**src/rtl/shift_left_logical_seq_8bit.sv**
```systemverilog
// Sequential logical-left shifter: shifts the captured operand one bit per clock.
// It reports the result, the last bit shifted out, and a busy/done handshake.
module shift_left_logical_seq_8bit #(
  parameter int WIDTH = 8,
  parameter int AMT_W = 4
) (
  input  logic             clk,
  input  logic             rst_n,
  input  logic             start,
  input  logic [WIDTH-1:0] x,
  input  logic [AMT_W-1:0] amt,
  output logic [WIDTH-1:0] f,
  output logic             cout,
  output logic             busy,
  output logic             done
);

  typedef enum logic [1:0] {IDLE, SHIFT, DONE} state_t;

  state_t             state_reg;
  logic [WIDTH-1:0]   f_reg;
  logic               cout_reg;
  logic [AMT_W-1:0]   cnt_reg;
  logic               busy_reg;
  logic               done_reg;
  logic [AMT_W-1:0]   amt_clamped;

  // Shifting by more than WIDTH is indistinguishable from shifting by WIDTH.
  always_comb begin
    amt_clamped = amt;
    if (amt > AMT_W'(WIDTH)) amt_clamped = AMT_W'(WIDTH);
  end

  always_ff @(posedge clk or negedge rst_n) begin
    if (!rst_n) begin
      state_reg <= IDLE;
      f_reg     <= '0;
      cout_reg  <= 1'b0;
      cnt_reg   <= '0;
      busy_reg  <= 1'b0;
      done_reg  <= 1'b0;
    end else begin
      case (state_reg)
        IDLE: begin
          if (start) begin
            f_reg    <= x;
            cout_reg <= 1'b0;
            cnt_reg  <= amt_clamped;
            busy_reg <= 1'b1;
            if (amt_clamped == '0) begin
              state_reg <= DONE;
              done_reg  <= 1'b1;
            end else begin
              state_reg <= SHIFT;
            end
          end
        end
        SHIFT: begin
          cout_reg <= f_reg[WIDTH-1];
          f_reg    <= {f_reg[WIDTH-2:0], 1'b0};
          cnt_reg  <= cnt_reg - AMT_W'(1);
          if (cnt_reg == AMT_W'(1)) begin
            state_reg <= DONE;
            done_reg  <= 1'b1;
          end
        end
        DONE: begin
          // start is deliberately ignored here; a new op needs an IDLE cycle.
          state_reg <= IDLE;
          busy_reg  <= 1'b0;
          done_reg  <= 1'b0;
        end
        default: begin
          state_reg <= IDLE;
          busy_reg  <= 1'b0;
          done_reg  <= 1'b0;
        end
      endcase
    end
  end

  assign f    = f_reg;
  assign cout = cout_reg;
  assign busy = busy_reg;
  assign done = done_reg;

endmodule

```
**config.mk**
```make
export PLATFORM = asap7
export DESIGN_NAME = shift_left_logical_seq_8bit
export DESIGN_NICKNAME = d
export VERILOG_FILES = /design/src/rtl/shift_left_logical_seq_8bit.sv
export SDC_FILE = /design/constraint.sdc
export NUM_CORES = 1
export LEC_CHECK = 0
export BUFFER_PORTS_ARGS = -buffer_cell BUFx3_ASAP7_75t_R
export CAP_MARGIN = 20
export CORE_MARGIN = 3
export CORE_UTILIZATION = 48
export CORNER = TC
export CTS_CLUSTER_SIZE = 24
export DETAILED_ROUTE_END_ITERATION = 7
export HOLD_SLACK_MARGIN = 3.0
export PLACE_DENSITY = 0.76
export SETUP_SLACK_MARGIN = 5.0
export SLEW_MARGIN = 10
export SYNTH_ARGS = -nofsm -noshare
export SYNTH_HDL_FRONTEND = slang
export SYNTH_SLANG_ARGS = --single-unit
```
**constraint.sdc**
```tcl
# times in ps, capacitances in fF
create_clock -name clk -period 190 [get_ports clk]
set_input_delay 9.5 -clock clk [delete_from_list [all_inputs] [get_ports clk]]
set_output_delay 9.5 -clock clk [all_outputs]
set_load 3 [all_outputs]
```
Yosys cells after proc, flatten, opt, wreduce, memory -nomap -nowiden
Index checks and enable logic that the tools add are counted.
{"block": "word_totals", "regBits": 17, "latchBits": 0, "ram_bits": 0, "romBits": 0, "elab_cells": 38, "mem_count": 0}
{"block": "classes", "addsub": 1, "multipliers": 0, "div_mod_pow": 0, "n_lt_le_gt_ge": 1, "eq_ne": 5, "n_shift": 0, "mux": 17, "bitwise": 1, "reduce_logical": 7}
{"op": "8-bit one-hot mux with 2 select lines", "n": 1}
{"op": "4-bit 2-to-1 mux", "n": 2}
{"op": "8-bit 2-to-1 mux", "n": 1}
{"op": "4-bit one-hot mux with 2 select lines", "n": 1}
{"op": "2-bit 2-to-1 mux", "n": 3}
{"op": "2-bit inequality test, second input constant", "n": 3}
{"op": "1-bit one-hot mux with 2 select lines", "n": 3}
{"op": "2-bit AND reduction", "n": 3}
{"op": "1-bit 2-to-1 mux", "n": 5}
{"op": "4-bit by 1-bit == test with 1-bit output, second input constant", "n": 1}
{"op": "4-bit > comparator, second input constant", "n": 1}
{"op": "4-bit zero test", "n": 1}
{"op": "2-bit one-hot mux with 2 select lines", "n": 1}
{"op": "4-bit by 1-bit subtractor with 4-bit output, second input constant", "n": 1}
{"op": "3-bit AND reduction", "n": 1}
{"op": "2-bit by 1-bit == test with 1-bit output, second input constant", "n": 1}
{"op": "2-bit zero test", "n": 1}
{"op": "2-bit nonzero test", "n": 1}
{"op": "1-bit NOT", "n": 1}

Depth between registers and ports, before layout
Gate-level depths: netlist (run 1).
{"block": "depth", "word_depth": 6, "mapped_depth": 5, "mapped_depth_nobuf": 4}

Worst setup path after synthesis (run 1)
Ideal clock, no wire load.
{"block": "synth_timing", "path_type": "register -> register", "start": "reg state_reg[1]", "end": "reg cnt_reg[1]", "setup_ps": 26.7, "arrival_time_ps": 183.0, "t_required_ps": 163.3, "path_slack_ps": -19.7, "stages_incl_launch_ff": 5, "period_less_slack_ps": 209.7, "cell_sequence": "DFFASRHQNx1 > AND2x2 > OA211x2 > AO221x1 > AOI21x1"}
{"block": "synth_via", "elab_chain_cells": 3, "word_cells_on_any_way": 6, "classes_between": "eq/ne (2); mux (1); reduce/logical (3)"}
{"item": "start: declaration", "line_no": "20", "source": "state_t state_reg;"}
{"item": "start signal: assignment", "line_no": "36", "source": "state_reg <= IDLE;"}
{"item": "start signal: assignment", "line_no": "51", "source": "state_reg <= DONE;"}
{"item": "start signal: assignment", "line_no": "54", "source": "state_reg <= SHIFT;"}
{"item": "2-bit by 1-bit == test with 1-bit output or 2-bit zero test (tied branches)", "line_no": "43", "source": "case (state_reg)"}
{"item": "2-bit nonzero test (no line) or 2-bit inequality test (tied branches)"}
{"item": "2-bit AND reduction (no line)"}
{"item": "end signal: assignment", "line_no": "48", "source": "cnt_reg <= amt_clamped;"}
{"item": "end signal: assignment", "line_no": "61", "source": "cnt_reg <= cnt_reg - AMT_W'(1);"}
{"item": "end: declaration", "line_no": "23", "source": "logic [AMT_W-1:0] cnt_reg;"}
Parallel ways exist; a longest one is shown, timed or not.
A chain may end at the register's enable or synchronous reset.

Worst setup path in the final report (run 1)
{"block": "layout_timing", "start": "reg state_reg[1]", "end": "reg f_reg[1] (netlist: f[1])"}
{"block": "layout_via", "elab_chain_cells": 3, "word_cells_on_any_way": 6, "classes_between": "eq/ne (2); mux (1); reduce/logical (3)"}
{"item": "2-bit by 1-bit == test with 1-bit output or 2-bit zero test (tied branches)", "line_no": "43"}
{"item": "2-bit nonzero test (no line) or 2-bit inequality test (tied branches)"}
{"item": "2-bit AND reduction (no line)"}
{"item": "end signal: assignment", "line_no": "60", "source": "f_reg <= {f_reg[WIDTH-2:0], 1'b0};"}
{"item": "end: declaration", "line_no": "21", "source": "logic [WIDTH-1:0] f_reg;"}
Parallel ways exist; a longest one is shown, timed or not.

==> results.cfg, run 1 <==
[synthesis]
synth_seq_area_share_pct = 43.9
synth-simple-area-share_pct = 12.4
synthXorXnorAreaFrac_pct = 1.09
ys_warn_count = 1
yosysUniqueCellTypes = 26
synth-compound-area-share_pct = 29.7
synth_area_um2 = 14.7
yosys_register_bits = 17
syn_avg_cell_area_um2 = 0.136
synth_comb_area_leader = compound AO/OA/AOI/OAI gates
synth_fa_ha_area_share_pct = 0
syn_inst = 108

[die]
die_w_um = 11.5
initial_core_util_pct = 52.5
placementRows = 19
io_pins = 26
fp.dieArea_um2 = 133
core_um2 = 28.0
die_y_um = 11.5

[route]
first_pass_iters = 2
drt_iter0_markers = 17
via_per_inst = 5.81
wirelength_um = 357
vias = 1261
wl_per_cell_um = 1.65
drcViolationCount = 0
final_antenna_net_count = 0

[clocking]
tritoncts = done
cts_root_buffer = BUFx2
clock-sinks = 17
clk_latency_ps = 45
clk_pin_slew_ps = 30
htree_levels = 1
cts.path.max_buffers = 2
cts_made_buffers = 3

[grt]
grt-ovfl-total = 0
grt_pass1_wl_um = 544
grt_max_degree = 18
grtUsageTotal_pct = 3.16
grt_pass1_vias = 1118

[placed_design]
dpl_cell_area_um2 = 19.6
dpl.hpwl_um = 284
gp_congestion = 0.474
io_buffers = 25

[outcome]
violations = setup timing
outcome = finished with violations

[setup_path]
rrSetupSlack_ps = -19
endpoint_kind = register
required_ps = 218
path_class = register to register
worst_ep_arrival_time_ps = 237
rr_endpoint = f[1]
crit_path_start_kind = register
ff2ff_path_depth = 4
rr_startpoint = state_reg[1]
worstSetupStartpoint = state_reg[1]
crit_path_max_fanout = 8

[layout]
antenna_cells = 0
drive_gt1_share_pct = 48.0
fin_nets = 195
num-fill-cells = 132
design_area_um2 = 21.1
utilization_pct = 75.6
area_growth_pct = 44.0
largest_register_ff_count = 8
multiInputGateArea_um2 = 6.42
register_area_um2 = 6.44

[timing]
slew-limit-headroom_pct = 76.4
tightest_slew_ps = 75.5
hold_violations = 0
finalClockSkew_ps = 3.26
finalSetupViolCount = 11
fin_tns_setup_ps = -175
maxSlewViolCount = 0
rsz0062_at_grt = true
setup_ws_ps = -18.8
fin_crit_ps = 209
period_share_pct = 110
clock.fmax_mhz = 4790

[job]
drv_cap = 0

[power]
irDropWorstVdd_uv = 16800
power_density_nw_per_um2 = 36600
power_leakage_nw = 14.8

[hold_path]
hold_class = input port to asynchronous set/reset pin
[stage by stage]
stage                     hold slack, ps  setup WS [ps]  cells  power [mW]
after global placement              13.4          -16.8    198       0.700
after CTS                           4.76          -18.7    216       0.775
after detailed placement            13.6          -20.0    198       0.705
after global routing                11.0          -24.9    217       0.803
final                               11.0          -18.8    217       0.774
after floorplan                    -11.7          -16.9    124       0.567
[layout by cell type (no fill, tap or decap)]
cell and instances:
BUFx3 40, DFFASRHQNx1 17, TIEHIx1 17, AO32x1 4
BUFx2 18, AND2x4 1, AO22x1 1, OR3x1 7
OA21x2 3, OAI22x1 1, AND4x1 2, BUFx4f 1
OAI21x1 4, AO221x1 1, AOI21x1 9, OR2x2 1
AND2x2 3, XNOR2x2 1, AO21x1 2, AND5x2 1
BUFx6f 2, AO21x2 2, OA211x2 11, AND3x1 2
OR4x1 1, INVx1 25, INVx2 2
[cells in the mapped netlist, drive strengths merged]
| library cell | n | share of area (%) |
|---|---|---|
| AND4 | 2 | 1.4 |
| OR3 | 7 | 4.2 |
| INV | 27 | 8.1 |
| OAI22 | 1 | 0.99 |
| OA21 | 3 | 2.1 |
| XNOR2 | 1 | 1.1 |
| AOI21 | 9 | 7.1 |
| OA211 | 11 | 8.7 |
| AND2 | 4 | 2.4 |
| BUF | 6 | 4.5 |
| DFFASRHQN | 17 | 44 |
| OR2 | 1 | 0.60 |
| AND3 | 2 | 1.2 |
| TIEHI | 1 | 0.30 |
| OR4 | 1 | 0.70 |
| AO22 | 1 | 0.89 |
| OAI21 | 4 | 3.2 |
| AO32 | 4 | 3.2 |
| AO21 | 4 | 2.5 |
| AND5 | 1 | 2.0 |
| AO221 | 1 | 0.99 |
[worst max-delay path: stages (launching register included)]
cell	delay [ps]
DFFASRHQNx1	78
BUFx3	33
OA21x2	26
OA211x2	41
AOI21x1	13
[report_power, final]
| part | switching (mW) | leakage, nW | internal (mW) |
|---|---|---|---|
| registers | 0.0445 | 3.01 | 0.186 |
| logic | 0.229 | 11.5 | 0.260 |
| clock network | 0.0329 | 0.273 | 0.0215 |
[per-layer routing]
layer	up-vias	GRT usage (%)	wire [µm]
M1	493	-	-
M5	0	2.18	36
M2	657	6.25	120
M7	-	0	0
M3	90	5.46	154
M6	0	0	0
M4	21	1.77	45
[kinds of logic (layout without fill, tap and decap cells)]
logic type,after synthesis,count (layout)
buffers and inverters,33,88
other,1,17
flip-flops,17,17
AND/OR/NAND/NOR,18,18
AO/OA/AOI/OAI,38,38
XOR/XNOR,1,1
[what timing repair did]
| action | in CTS | in global routing |
|---|---|---|
| resized for setup | 5 | 1 |
| hold endpoints to repair | 26 | 1 |
| pin swaps | 2 | 1 |
| setup buffers | 1 | 0 |
| endpoints found under the setup margin | 12 | 12 |
| hold buffers | 13 | 1 |
[area by class of cell]
| class | instances | area share [%] |
|---|---|---|
| Sequential cell | 17 | 30.5 |
| Multi-Input combinational cell | 57 | 30.3 |
| Timing Repair Buffer | 57 | 23.3 |
| Inverter | 27 | 5.72 |
| Tap cell | 38 | 5.24 |
| Tie cell | 17 | 3.52 |
| Clock buffer | 4 | 1.38 |
[worst max path at each step]
stage,slack [ps],end
floorplan,-17,done
global placement,-17,cnt_reg[3]
detailed placement,-20,cnt_reg[1]
CTS,-19,f[1]
global route,-25,f[4]
finish,-19,f[1]
(Power assumes the default switching activity.)
==> inputs of run 2 (changes only) <==
--- a/config.mk
+++ b/config.mk
@@ -13,8 +13,8 @@
 export CTS_CLUSTER_SIZE = 24
 export DETAILED_ROUTE_END_ITERATION = 7
 export HOLD_SLACK_MARGIN = 3.0
-export PLACE_DENSITY = 0.76
-export SETUP_SLACK_MARGIN = 5.0
+export PLACE_DENSITY = 0.8
+export SETUP_SLACK_MARGIN = 10.0
 export SLEW_MARGIN = 10
 export SYNTH_ARGS = -nofsm -noshare
 export SYNTH_HDL_FRONTEND = slang
==> results.cfg, run 2 (same netlist as run 1, synthesis figures left out) <==
[outcome]
outcome = finished with violations
violations = setup timing

[placed_design]
gp_congestion = 0.473
dpl.hpwl_um = 301
dpl_cell_area_um2 = 19.5
place_inst = 197
io_buffers = 25

[clocking]
tritoncts = done
cts_made_buffers = 3
clk_latency_ps = 44
htree_levels = 1
cts_root_buffer = BUFx2
clk_pin_slew_ps = 30
clock-sinks = 17
cts.path.max_buffers = 2

[layout]
drive_gt1_share_pct = 50.5
finalNonFillerCells = 224
utilization_pct = 79.1
area_growth_pct = 50.6
largest_register_ff_count = 8
final_cell_mix = BUFx3, INVx1, BUFx2, DFFASRHQNx1, TIEHIx1
design_area_um2 = 22.1
antenna_cells = 0
fin_nets = 202
layout_commonest_cell = BUFx3

[setup_path]
required_ps = 218
path_class = register to register
cpMaxStageDelayCell = DFFASRHQNx1
slowest_delay_ps = 65
endpoint_kind = register
crit_path_start_kind = register
crit_path_max_fanout = 5
cp_cell_sequence = BUFx6f, AND2x4, OA211x2, AO221x1, AOI21x1
worst_ep_arrival_time_ps = 237

[timing]
tightest_slew_ps = 75.9
rsz0062_at_grt = true
hold_violations = 0
period_share_pct = 110
maxSlewViolCount = 0
setup_ws_ps = -19.0
finalSetupViolCount = 11
hold_ws_ps = 11.4
fin_crit_ps = 209
finalClockSkew_ps = 3.55
slew-limit-headroom_pct = 76.3
clock.fmax_mhz = 4780

[power]
p_total_mw = 0.825
irDropWorstVdd_uv = 17400
power_leakage_nw = 16.4
power_density_nw_per_um2 = 37300

[grt]
grt_max_degree = 18
grt_pass1_vias = 1229
grtUsageTotal_pct = 3.48
grt-ovfl-total = 0
grt_pass1_wl_um = 612

[hold_path]
hold_class = input port to asynchronous set/reset pin

[die]
fp.dieArea_um2 = 133
die_y_um = 11.5
die_w_um = 11.5
placementRows = 19
initial_core_util_pct = 52.5
core_um2 = 28.0
io_pins = 26

[route]
via_per_inst = 5.86
wirelength_um = 393
first_pass_iters = 2
drcViolationCount = 0
vias = 1313
wl_per_cell_um = 1.75
final_antenna_net_count = 0
drt_iter0_markers = 27

[job]
drv_cap = 0
[run 2: cell count changes in the layout (fill, tap and decap cells not counted)]
| cell | previous run | this run |
|---|---|---|
| INVx2 | 2 | 4 |
| BUFx4f | 1 | 0 |
| AND2x2 | 3 | 2 |
| BUFx12f | 0 | 1 |
| BUFx6f | 2 | 5 |
| AND2x4 | 1 | 2 |
| BUFx3 | 40 | 43 |
| INVx1 | 25 | 24 |
[run 2: worst paths after layout]
| check | startpoint | slack (ps) | to | depth (start not counted) |
|---|---|---|---|---|
| min | rst_n | 11 | cnt_reg[2] | 4 |
| max reg2reg | state_reg[1] | -19 | cnt_reg[1] | 5 |
| min in group clk | amt[3] | 12 | cnt_reg[3] | 4 |
| max in group asynchronous | rst_n | 154 | cnt_reg[1] | 4 |
| min reg2reg | f[7] | 57 | f[7] | 1 |
| max | state_reg[1] | -19 | cnt_reg[1] | 5 |
[run 2: layer usage]
metal / track usage, % / wire length (µm) / vias to the layer above / share of wire (%)
M3: 6.96 / 187 / 100 / 48
M6: 0 / 0 / 0 / 0
M2: 6.50 / 125 / 685 / 32
M7: 0 / 0 / - / 0
M4: 1.74 / 49 / 21 / 12
M1: - / - / 507 / -
M5: 1.82 / 31 / 0 / 7.9
[run 2: final cells by class]
| cell class | count | area (µm²) |
|---|---|---|
| Fill cell | 126 | 5.86 |
| Inverter | 27 | 1.22 |
| Sequential cell | 17 | 6.44 |
| Clock buffer | 4 | 0.292 |
| Tie cell | 17 | 0.744 |
| Timing Repair inverter | 1 | 0.0583 |
| Timing Repair Buffer | 63 | 5.77 |
| Multi-Input combinational cell | 57 | 6.47 |
| Tap cell | 38 | 1.11 |
[run 2: critical path: cells and delay by family (launching register included)]
family | cells | cell delay, ps
AO/OA/AOI/OAI | 3 | 81
buffers and inverters | 1 | 26
AND/OR/NAND/NOR | 1 | 20
flip-flops | 1 | 65
[run 2: timing repair]
| item | 4_1_cts | 5_1_grt |
|---|---|---|
| hold buffers | 13 | 1 |
| cloned | 1 | 1 |
| pin swaps | 1 | 2 |
| setup buffers | 3 | 4 |
| hold endpoints to repair | 26 | 1 |
| gates resized for setup | 8 | 6 |
| endpoints found under the setup margin | 14 | 17 |
[run 2: report_power, final]
group | total, mW | switching (mW) | internal (mW)
clock network | 0.0537 | 0.0322 | 0.0215
logic | 0.540 | 0.247 | 0.294
registers | 0.231 | 0.0452 | 0.186
[run 2: stage by stage]
stage,worst slack (ps),TNS [ps]
finish,-19.0,-157
global route,-24.5,-210
CTS,-14.6,-114
detailed placement,-23.5,-148
global placement,-19.8,-109
floorplan,-16.9,-166
==> inputs of run 3 (changes only) <==
--- a/config.mk
+++ b/config.mk
@@ -8,12 +8,13 @@
 export BUFFER_PORTS_ARGS = -buffer_cell BUFx3_ASAP7_75t_R
 export CAP_MARGIN = 20
 export CORE_MARGIN = 3
-export CORE_UTILIZATION = 48
+export CORE_UTILIZATION = 40
 export CORNER = TC
 export CTS_CLUSTER_SIZE = 24
 export DETAILED_ROUTE_END_ITERATION = 7
+export GPL_ROUTABILITY_DRIVEN = 0
 export HOLD_SLACK_MARGIN = 3.0
-export PLACE_DENSITY = 0.8
+export PLACE_DENSITY = 0.67
 export SETUP_SLACK_MARGIN = 10.0
 export SLEW_MARGIN = 10
 export SYNTH_ARGS = -nofsm -noshare
==> constraint.sdc (replaced) <==
# times in ps, capacitances in fF
create_clock -name clk -period 194 [get_ports clk]
set_input_delay 9.7 -clock clk [delete_from_list [all_inputs] [get_ports clk]]
set_output_delay 9.7 -clock clk [all_outputs]
set_load 3 [all_outputs]
==> results.cfg, run 3 (same netlist as run 1, synthesis figures left out) <==
[layout]
largest_register_ff_count = 8
area_growth_pct = 42.6
utilization_pct = 61.6
layout_commonest_cell = BUFx3
antenna_cells = 0
fin_nets = 191
finalNonFillerCells = 217
drive_gt1_share_pct = 46.3
num-fill-cells = 186
final_cell_mix = BUFx3, INVx1, DFFASRHQNx1, TIEHIx1, BUFx2

[setup_path]
path_class = register to register
rrSetupSlack_ps = -13
cp.depth = 5
worst-path-buf-inv = 1
cpMaxStageDelayCell = DFFASRHQNx1
crit_path_start_kind = register
endpoint_kind = register
slowest_delay_ps = 77
required_ps = 225
rr_endpoint = cnt_reg[3]
crit_path_max_fanout = 6
path_delay_family = flip-flops
cp_cell_sequence = BUFx3, AND4x1, XNOR2x2, OAI22x1, AOI21x1
ff2ff_path_depth = 5
worst_ep_arrival_time_ps = 238
rr_startpoint = state_reg[1]

[timing]
clock.fmax_mhz = 4830
finalClockSkew_ps = 2.61
rsz0062_at_grt = true
tightest_slew_ps = 73.3
period_share_pct = 107
hold_violations = 0
maxSlewViolCount = 0
fin_crit_ps = 207
slew-limit-headroom_pct = 77.1
setup_ws_ps = -13.2
finalSetupViolCount = 11
hold_ws_ps = 9.79

[die]
initial_core_util_pct = 43.2
fp.dieArea_um2 = 145
io_pins = 26
die_y_um = 12.1
die_w_um = 12.1
placementRows = 21
core_um2 = 34.0

[hold_path]
min_delay_path_depth = 4
min_to = cnt_reg[3]
hold_class = input port to register
worstHoldStart = amt[3]

[route]
wl_m2_um = 131
vias = 1231
drt_iter0_markers = 8
first_pass_iters = 2
final_antenna_net_count = 0
via_per_inst = 5.67
dr_wl_m4_um = 27
route.m3.wl_um = 157
drcViolationCount = 0
wl_per_cell_um = 1.63
wirelength_um = 354

[clocking]
htree_levels = 1
tritoncts = done
clk_latency_ps = 45
cts_made_buffers = 3
clock-sinks = 17
clk_pin_slew_ps = 30
cts.path.max_buffers = 2
cts_root_buffer = BUFx2
cts_post_setup_buffers_inserted = 0

[grt]
grt_pass1_vias = 1204
grt_use_m4_pct = 1.27
grt.m3_usage_pct = 5.46
grt_pass1_wl_um = 567
grtUsageTotal_pct = 2.99
use_m2_pct = 5.90
busiest_layer = M2
grt-ovfl-total = 0
grt_max_degree = 18

[placed_design]
dpl.hpwl_um = 293
io_buffers = 25
place_inst = 200

[job]
drv_cap = 0

[power]
power_density_nw_per_um2 = 35400
power_leakage_nw = 14.4
irDropWorstVdd_uv = 6920

[outcome]
violations = setup timing
outcome = finished with violations
-- run 3: layout make-up --
type                            count  area (µm²)  share of cell area [%]
Clock buffer                        4       0.292                    1.39
Tap cell                           42        1.22                    5.85
Timing Repair Buffer               53        4.56                    21.8
Multi-Input combinational cell     57        6.46                    30.8
Tie cell                           17       0.744                    3.55
Inverter                           27        1.21                    5.78
Sequential cell                    17        6.44                    30.8
-- run 3: worst max-delay path by stage --
stage	end	start	slack (ps)
after global routing	cnt_reg[3]	state_reg[1]	-18
after global placement	cnt_reg[3]	state_reg[1]	-13
after floorplan	done	cnt_reg[0]	-13
final	cnt_reg[3]	state_reg[1]	-13
after detailed placement	cnt_reg[3]	state_reg[1]	-17
after CTS	cnt_reg[3]	state_reg[1]	-13
-- run 3: worst reg2reg max path: stages (launching register included) --
cell,delay (ps)
DFFASRHQNx1,77
BUFx3,33
AND4x1,33
XNOR2x2,25
OAI22x1,13
AOI21x1,14
-- run 3: per-layer routing --
metal / up-vias / share of wire, %
M7: - / 0
M5: 0 / 11
M2: 663 / 37
M3: 63 / 44
M6: 0 / 0
M1: 485 / -
M4: 20 / 7.6
-- run 3: metrics by stage --
stage | TNS, ps | area (µm²) | total power [mW] | setup WS, ps
floorplan | -119 | 15.4 | 0.555 | -12.9
global placement | -85.9 | 19.6 | 0.678 | -13.1
detailed placement | -105 | 19.6 | 0.683 | -16.8
CTS | -103 | 20.9 | 0.746 | -13.0
global route | -153 | 20.9 | 0.771 | -18.2
finish | -107 | 20.9 | 0.741 | -13.2
-- run 3: timing repair --
action | in CTS | in global routing
endpoints found under the hold margin | 26 | 0
pin swaps | 4 | 2
gates resized for setup | 3 | 0
setup endpoints to repair | 15 | 15
gates cloned | 0 | 0
hold buffers | 13 | 0
-- run 3: where the power goes --
part,total (mW),internal [mW],leakage (nW),switching [mW]
Sequential,0.230,0.182,3.01,0.0475
Clock,0.0547,0.0211,0.273,0.0336
Combinational,0.457,0.241,11.2,0.216
Total,0.741,0.444,14.4,0.297
